**config.mk**
```make
export PLATFORM = ihp-sg13g2
export DESIGN_NAME = color_fx_pipe
export DESIGN_NICKNAME = d
export VERILOG_FILES = /design/src/rtl/color_fx_pipe.sv
export SDC_FILE = /design/constraint.sdc
export NUM_CORES = 1
export LEC_CHECK = 0
export BUFFER_PORTS_ARGS = -buffer_cell sg13g2_buf_2
export CAP_MARGIN = 0
export CORE_UTILIZATION = 44
export CTS_CLUSTER_DIAMETER = 30
export DETAILED_ROUTE_END_ITERATION = 10
export SLEW_MARGIN = 20
export SYNTH_ARGS = -nofsm -noshare
export SYNTH_HDL_FRONTEND = slang
export SYNTH_SLANG_ARGS = --single-unit
```
**constraint.sdc**
```tcl
create_clock -name clk -period 3.9 [get_ports clk]
set_input_delay 0.39 -clock clk [delete_from_list [all_inputs] [get_ports clk]]
set_output_delay 0.39 -clock clk [all_outputs]
set_load 0.05 [all_outputs]
```
**src/rtl/color_fx_pipe.sv**
```systemverilog
// -----------------------------------------------------------------------------
// color_fx_pipe
//   Fully pipelined colour-effect stage for the ISP path. Accepts one {R,G,B}
//   pixel per clock with VGA timing, applies one of ten effects and emits the
//   result exactly 3 cycles later with the timing signals delayed to match.
//   The effect mode is latched only at frame start (v_sync going active), so a
//   frame is never processed with two different effects.
//
// Parameters
//   CW              bits per colour channel (pixel = 3*CW bits, {R,G,B})
//   SYNC_ACTIVE_LOW 1: h_sync/v_sync are active-low (idle/reset level is 1)
//
// Ports
//   clk             pixel clock
//   reset           synchronous active-high reset
//   mode_sel[3:0]   requested effect (taken at the next frame start)
//   level[CW-1:0]   effect amount / threshold, sampled every cycle
//   i_valid         input pixel valid
//   i_rgb           input pixel {R,G,B}
//   i_h_sync        horizontal sync
//   i_v_sync        vertical sync
//   i_de            display enable
//   o_valid         i_valid delayed 3 cycles
//   o_rgb           processed pixel (zero while delayed de is low)
//   o_h_sync        i_h_sync delayed 3 cycles
//   o_v_sync        i_v_sync delayed 3 cycles
//   o_de            i_de delayed 3 cycles
//   o_mode[3:0]     currently active effect
//
// Optional build macro COLOR_FX_STATS_EN adds:
//   o_luma_sum[CW+18:0]  saturating sum of Y over the previous frame's
//                        valid & de pixels, updated at each frame start
//   o_stats_valid        one-cycle pulse when o_luma_sum is updated
// -----------------------------------------------------------------------------
module color_fx_pipe #(
    parameter int CW              = 4,
    parameter bit SYNC_ACTIVE_LOW = 1'b1
) (
    input  logic            clk,
    input  logic            reset,
    input  logic [3:0]      mode_sel,
    input  logic [CW-1:0]   level,
    input  logic            i_valid,
    input  logic [3*CW-1:0] i_rgb,
    input  logic            i_h_sync,
    input  logic            i_v_sync,
    input  logic            i_de,
    output logic            o_valid,
    output logic [3*CW-1:0] o_rgb,
    output logic            o_h_sync,
    output logic            o_v_sync,
    output logic            o_de,
    output logic [3:0]      o_mode
`ifdef COLOR_FX_STATS_EN
    ,
    output logic [CW+18:0]  o_luma_sum,
    output logic            o_stats_valid
`endif
);

    typedef enum logic [3:0] {
        FX_PASS     = 4'd0,
        FX_RED      = 4'd1,
        FX_GREEN    = 4'd2,
        FX_BLUE     = 4'd3,
        FX_BRIGHTEN = 4'd4,
        FX_DARKEN   = 4'd5,
        FX_GRAY     = 4'd6,
        FX_INVERT   = 4'd7,
        FX_THRESH   = 4'd8,
        FX_CONTRAST = 4'd9
    } fx_mode_t;

    localparam logic          SYNC_IDLE = SYNC_ACTIVE_LOW;
    localparam logic [CW-1:0] C_MAX     = '1;
    localparam logic [CW-1:0] C_MID     = {1'b1, {(CW-1){1'b0}}};

    // ------------------------------------------------------------------
    // Per-channel effect helpers
    // ------------------------------------------------------------------
    function automatic logic [CW-1:0] f_brighten(input logic [CW-1:0] c,
                                                 input logic [CW-1:0] l);
        logic [CW:0] s;
        s = {1'b0, c} + {1'b0, l};
        return s[CW] ? C_MAX : s[CW-1:0];
    endfunction

    function automatic logic [CW-1:0] f_darken(input logic [CW-1:0] c,
                                               input logic [CW-1:0] l);
        return (c > l) ? (c - l) : '0;
    endfunction

    // 2c - MID evaluated signed in CW+2 bits, then clamped to [0, MAX]
    function automatic logic [CW-1:0] f_contrast(input logic [CW-1:0] c);
        logic signed [CW+1:0] t;
        logic [CW-1:0]        res;
        t = $signed({1'b0, c, 1'b0}) - $signed({2'b00, C_MID});
        if (t[CW+1])
            res = '0;
        else if (t > $signed({2'b00, C_MAX}))
            res = C_MAX;
        else
            res = t[CW-1:0];
        return res;
    endfunction

    // ------------------------------------------------------------------
    // Frame-start detection and mode latch
    // ------------------------------------------------------------------
    logic       r_vs_prev;
    logic [3:0] r_active_mode;
    logic       w_frame_start;
    logic [3:0] w_mode_eff;

    assign w_frame_start = (r_vs_prev == SYNC_IDLE) && (i_v_sync != SYNC_IDLE);
    // The pixel arriving with the frame-start event already belongs to the
    // new frame, so it takes the newly requested mode.
    assign w_mode_eff    = w_frame_start ? mode_sel : r_active_mode;

    always_ff @(posedge clk) begin
        if (reset) begin
            r_vs_prev     <= SYNC_IDLE;
            r_active_mode <= '0;
        end else begin
            r_vs_prev <= i_v_sync;
            if (w_frame_start)
                r_active_mode <= mode_sel;
        end
    end

    // ------------------------------------------------------------------
    // Timing delay lines (3 deep, index 1 aligns with S2, index 2 is output)
    // ------------------------------------------------------------------
    logic [2:0] r_vld_sr;
    logic [2:0] r_de_sr;
    logic [2:0] r_hs_sr;
    logic [2:0] r_vs_sr;

    always_ff @(posedge clk) begin
        if (reset) begin
            r_vld_sr <= '0;
            r_de_sr  <= '0;
            r_hs_sr  <= {3{SYNC_IDLE}};
            r_vs_sr  <= {3{SYNC_IDLE}};
        end else begin
            r_vld_sr <= {r_vld_sr[1:0], i_valid};
            r_de_sr  <= {r_de_sr[1:0],  i_de};
            r_hs_sr  <= {r_hs_sr[1:0],  i_h_sync};
            r_vs_sr  <= {r_vs_sr[1:0],  i_v_sync};
        end
    end

    // ------------------------------------------------------------------
    // S1: register pixel, level, mode; compute luma products
    // ------------------------------------------------------------------
    logic [CW-1:0] w_in_r, w_in_g, w_in_b;
    logic [CW+7:0] w_pr, w_pg, w_pb;

    assign w_in_r = i_rgb[3*CW-1:2*CW];
    assign w_in_g = i_rgb[2*CW-1:CW];
    assign w_in_b = i_rgb[CW-1:0];
    assign w_pr   = (CW+8)'(w_in_r) * (CW+8)'(77);
    assign w_pg   = (CW+8)'(w_in_g) * (CW+8)'(150);
    assign w_pb   = (CW+8)'(w_in_b) * (CW+8)'(29);

    logic [CW-1:0] r_s1_r, r_s1_g, r_s1_b, r_s1_level;
    logic [CW+7:0] r_s1_pr, r_s1_pg, r_s1_pb;
    logic [3:0]    r_s1_mode;

    always_ff @(posedge clk) begin
        if (reset) begin
            r_s1_r     <= '0;
            r_s1_g     <= '0;
            r_s1_b     <= '0;
            r_s1_level <= '0;
            r_s1_pr    <= '0;
            r_s1_pg    <= '0;
            r_s1_pb    <= '0;
            r_s1_mode  <= '0;
        end else begin
            r_s1_r     <= w_in_r;
            r_s1_g     <= w_in_g;
            r_s1_b     <= w_in_b;
            r_s1_level <= level;
            r_s1_pr    <= w_pr;
            r_s1_pg    <= w_pg;
            r_s1_pb    <= w_pb;
            r_s1_mode  <= w_mode_eff;
        end
    end

    // ------------------------------------------------------------------
    // S2: luma sum >> 8. Weights total 256, so the sum never exceeds
    // MAX*256 and fits in CW+8 bits.
    // ------------------------------------------------------------------
    logic [CW+7:0] w_gsum;
    assign w_gsum = r_s1_pr + r_s1_pg + r_s1_pb;

    logic [CW-1:0] r_s2_r, r_s2_g, r_s2_b, r_s2_y, r_s2_level;
    logic [3:0]    r_s2_mode;

    always_ff @(posedge clk) begin
        if (reset) begin
            r_s2_r     <= '0;
            r_s2_g     <= '0;
            r_s2_b     <= '0;
            r_s2_y     <= '0;
            r_s2_level <= '0;
            r_s2_mode  <= '0;
        end else begin
            r_s2_r     <= r_s1_r;
            r_s2_g     <= r_s1_g;
            r_s2_b     <= r_s1_b;
            r_s2_y     <= CW'(w_gsum >> 8);
            r_s2_level <= r_s1_level;
            r_s2_mode  <= r_s1_mode;
        end
    end

    // ------------------------------------------------------------------
    // S3: effect mux, saturation, blanking
    // ------------------------------------------------------------------
    logic [CW-1:0] w_fx_r, w_fx_g, w_fx_b;

    always_comb begin
        w_fx_r = r_s2_r;
        w_fx_g = r_s2_g;
        w_fx_b = r_s2_b;
        case (r_s2_mode)
            FX_RED: begin
                w_fx_g = '0;
                w_fx_b = '0;
            end
            FX_GREEN: begin
                w_fx_r = '0;
                w_fx_b = '0;
            end
            FX_BLUE: begin
                w_fx_r = '0;
                w_fx_g = '0;
            end
            FX_BRIGHTEN: begin
                w_fx_r = f_brighten(r_s2_r, r_s2_level);
                w_fx_g = f_brighten(r_s2_g, r_s2_level);
                w_fx_b = f_brighten(r_s2_b, r_s2_level);
            end
            FX_DARKEN: begin
                w_fx_r = f_darken(r_s2_r, r_s2_level);
                w_fx_g = f_darken(r_s2_g, r_s2_level);
                w_fx_b = f_darken(r_s2_b, r_s2_level);
            end
            FX_GRAY: begin
                w_fx_r = r_s2_y;
                w_fx_g = r_s2_y;
                w_fx_b = r_s2_y;
            end
            FX_INVERT: begin
                w_fx_r = C_MAX - r_s2_r;
                w_fx_g = C_MAX - r_s2_g;
                w_fx_b = C_MAX - r_s2_b;
            end
            FX_THRESH: begin
                w_fx_r = (r_s2_y >= r_s2_level) ? C_MAX : '0;
                w_fx_g = w_fx_r;
                w_fx_b = w_fx_r;
            end
            FX_CONTRAST: begin
                w_fx_r = f_contrast(r_s2_r);
                w_fx_g = f_contrast(r_s2_g);
                w_fx_b = f_contrast(r_s2_b);
            end
            default: ;  // 0 and 10-15: passthrough
        endcase
        // Blank outside the active area, using de aligned with S2 data
        if (!r_de_sr[1]) begin
            w_fx_r = '0;
            w_fx_g = '0;
            w_fx_b = '0;
        end
    end

    logic [3*CW-1:0] r_out_rgb;

    always_ff @(posedge clk) begin
        if (reset)
            r_out_rgb <= '0;
        else
            r_out_rgb <= {w_fx_r, w_fx_g, w_fx_b};
    end

    assign o_rgb    = r_out_rgb;
    assign o_valid  = r_vld_sr[2];
    assign o_de     = r_de_sr[2];
    assign o_h_sync = r_hs_sr[2];
    assign o_v_sync = r_vs_sr[2];
    assign o_mode   = r_active_mode;

`ifdef COLOR_FX_STATS_EN
    // ------------------------------------------------------------------
    // Frame luma statistics. The frame-start flag travels with its pixel
    // so the swap happens at S3 alignment; that pixel seeds the new sum.
    // ------------------------------------------------------------------
    logic            r_s1_fs, r_s2_fs;
    logic [CW+18:0]  r_acc, r_luma_sum;
    logic            r_stats_vld;
    logic [CW+18:0]  w_acc_base, w_y_add, w_acc_sat;
    logic [CW+19:0]  w_acc_next;

    assign w_acc_base = r_s2_fs ? '0 : r_acc;
    assign w_y_add    = (r_vld_sr[1] & r_de_sr[1]) ? (CW+19)'(r_s2_y) : '0;
    assign w_acc_next = {1'b0, w_acc_base} + {1'b0, w_y_add};
    assign w_acc_sat  = w_acc_next[CW+19] ? '1 : w_acc_next[CW+18:0];

    always_ff @(posedge clk) begin
        if (reset) begin
            r_s1_fs     <= 1'b0;
            r_s2_fs     <= 1'b0;
            r_acc       <= '0;
            r_luma_sum  <= '0;
            r_stats_vld <= 1'b0;
        end else begin
            r_s1_fs     <= w_frame_start;
            r_s2_fs     <= r_s1_fs;
            r_acc       <= w_acc_sat;
            r_stats_vld <= r_s2_fs;
            if (r_s2_fs)
                r_luma_sum <= r_acc;
        end
    end

    assign o_luma_sum    = r_luma_sum;
    assign o_stats_valid = r_stats_vld;
`endif

endmodule

```
==> flow_summary.toml <==
[status]
outcome = "complete, but fails checks"
violations = "max-fanout violations"

[drt]
wl_metal2_um = 9980
wl_metal3_um = 7363
routed_wl_um = 18840
route.detailed.drc = 0
first_iter_violations = 442
wire_per_inst_um = 21.24
dr_wl_metal4_um = 1457
ant_nets = 0
vias = 5327
first_pass_iters = 5
vias_per_cell = 6.006

[global_routing]
gr-total-overflow = 0
grt_pass1_wl_um = 30430
antenna_found_initial = 0
grt_pass1_vias = 4963
grt_max_degree = 17
grtUsageTotal_pct = 7.216

[sta]
fin_crit_ns = 1.871
finalHoldViolCount = 0
fmax_mhz = 534.5
rsz0062_at_grt = "no"
worst_pin_slew_ns = 0.3627
drv_fanout = 1
skew_ns = 0.003692
tns_ns = 0
setup-violations-final = 0
period_share_pct = 47.97
drv_slew = 0
slew_headroom_pct = 85.53

[clocking]
numClockSinks = 94
hold_buffers = 0
clk_pin_slew_ns = 0.03
clockBufferDepth = 2
cts_setup_buffers = 0
clk_latency_ns = 0.30
cts_root_buffer = "buf_8"
cts_buffers = 17
cts_tree = "built"
cts.repair.resized = 0
htree_levels = 4

[pwr]
ir_worst_vdd_mv = 5.303
power_uw = 2505
powerDensity_mw_per_mm2 = 204.0
leakage_uw = 0.7426

[setup_path]
cp-end-kind = "flip-flop"
critPathArrivalTime_ns = 2.05
required_ns = 4.08
cp_max_fo = 7
crit_type = "reg2reg"
crit_path_start_kind = "flip-flop"

[logic_synthesis]
avgSynthCellArea_um2 = 14.21
syn-cell-area_mm2 = 0.01051
ys_warn_count = 1
synth_area_leaders = "dfrbpq_1, nor2_1, o21ai_1"
synth_comb_area_leader = "simple AND/OR/NAND/NOR gates"
synth-xor-area-share_pct = 6.627
synth_seq_cells = 94
synthCells = 740
ys.flop_type = "dfrbpq_1"
synth_top_area_cell = "dfrbpq_1"
synthMuxAreaShare_pct = 0.5177
yosys.area_share.simple_pct = 25.35
seq_area_frac_synth_pct = 43.80
synth.distinct_cells = 29
synth_top_area_share_pct = 43.80
synth-compound-area-share_pct = 18.04

[place]
port_buffers = 45
place_inst = 868
hpwlAfterDp_um = 15150
placed_area_mm2 = 0.01152
gp_congestion = 0.4855

[floorplan]
taps = 0
die-area_mm2 = 0.03594
core-area_mm2 = 0.02330
die_x_um = 189.6
die_y_um = 189.6
start_util_pct = 45.13
row_count = 40
ioPinCount = 46

[final_layout]
fin_cells = 887
final_area_mm2 = 0.01228
syn_to_final_growth_pct = 16.77
drive_gt1_share_pct = 7.215
antennaDiodeCount = 0
utilization_pct = 52.70
final_nets = 913

[min_path]
hold_class = "in2reg"

[job]
drv_cap = 0
==> path summary, 6_finish.rpt <==
check | from | cells past startpoint | to | slack [ns]
min reg2reg | r_vld_sr[0]$_SDFF_PP0_ | 1 | r_vld_sr[1]$_SDFF_PP0_ | 0.26
max | r_s1_pg[3]$_SDFF_PP0_ | 10 | r_s2_y[2]$_SDFF_PP0_ | 2.03
min | i_valid | 2 | r_vld_sr[0]$_SDFF_PP0_ | 0.24
max reg2reg | r_s1_pg[3]$_SDFF_PP0_ | 10 | r_s2_y[2]$_SDFF_PP0_ | 2.03
==> metrics by stage <==
step | setup WS [ns] | hold WS, ns
3_5_place_dp | 2.068 | 0.2501
5_1_grt | 1.860 | 0.2153
6_report | 2.029 | 0.2443
2_1_floorplan | 2.296 | 0.2464
4_1_cts | 2.044 | 0.2216
3_3_place_gp | 2.146 | 0.2479
==> placed cells by master (no fill, tap or decap), types with 7 or more instances in the layout <==
| master | count |
|---|---|
| dfrbpq_1 | 94 |
| tiehi | 94 |
| nor2_1 | 92 |
| nand2_1 | 73 |
| o21ai_1 | 69 |
| a21oi_1 | 67 |
| nor2b_1 | 50 |
| buf_1 | 49 |
| buf_2 | 45 |
| xnor2_1 | 35 |
| inv_1 | 30 |
| nor3_1 | 22 |
| a221oi_1 | 20 |
| nand3_1 | 19 |
| a22oi_1 | 18 |
| nand2b_1 | 16 |
| buf_16 | 16 |
| and2_1 | 14 |
| a21o_1 | 14 |
| xor2_1 | 13 |
| or2_1 | 11 |
| nand4_1 | 7 |
==> critical path, cell delays in order, from the launching register on <==
cell      delay [ns]
dfrbpq_1        0.23
o21ai_1         0.19
and3_1          0.14
nor4_2          0.16
nand3_1         0.13
a21o_1          0.14
a221oi_1        0.18
a22oi_1         0.21
a21oi_1         0.14
or3_1           0.11
and3_1          0.11
==> kinds of logic (layout without fill, tap and decap cells) <==
kind of cell / after synthesis / after routing
and+or+nand+nor: 319 / 319
AOI/OAI and AO/OA: 188 / 188
DFF: 94 / 94
buffers and inverters: 87 / 141
xor gates and xnor gates: 48 / 48
muxes: 3 / 3
other: 1 / 94
==> sequential cells by signal (all words and copies together) (netlist names) <==
signal	cells
o_rgb	12
r_s1_level	4
r_s1_pg	10
r_s2_r	4
r_de_sr	3
r_s1_r	4
r_s1_pb	7
r_hs_sr	3
r_s2_b	4
r_s1_pr	9
r_vs_sr	3
r_vld_sr	3
r_s1_g	4
r_s2_g	4
r_s1_b	4
r_s2_level	4
r_s1_mode	4
r_s2_y	4
r_s2_mode	4
==> Yosys cell counts, drive strengths merged (16+ instances only) <==
cell,instances
nor2,92
nand2,73
nand3,19
nor3,22
xnor2,35
nor2b,50
nand2b,16
a221oi,20
dfrbpq,94
buf,59
a21oi,67
a22oi,18
inv,28
o21ai,69
==> power by group <==
part | internal [uW] | switching, uW
Combinational | 93.8 | 140
Sequential | 1350 | 25.8
Clock | 615 | 279
==> per-layer routing <==
metal   share of wire, %  GRT usage, %
Metal4               7.7        0.3229
Metal2                53         19.76
Metal3                39         9.949
Metal5              0.21             0
==> layout make-up <==
type	count	area (um^2)
clock inverter	2	10.89
sequential	94	4605
tie	94	682.2
clock buffer	17	749.3
fill	1368	11020
inverter	28	152.4
timing repair buffer	94	763.9
multi-input combinational	558	5314
Note: power is estimated with default switching activity, not from simulation.
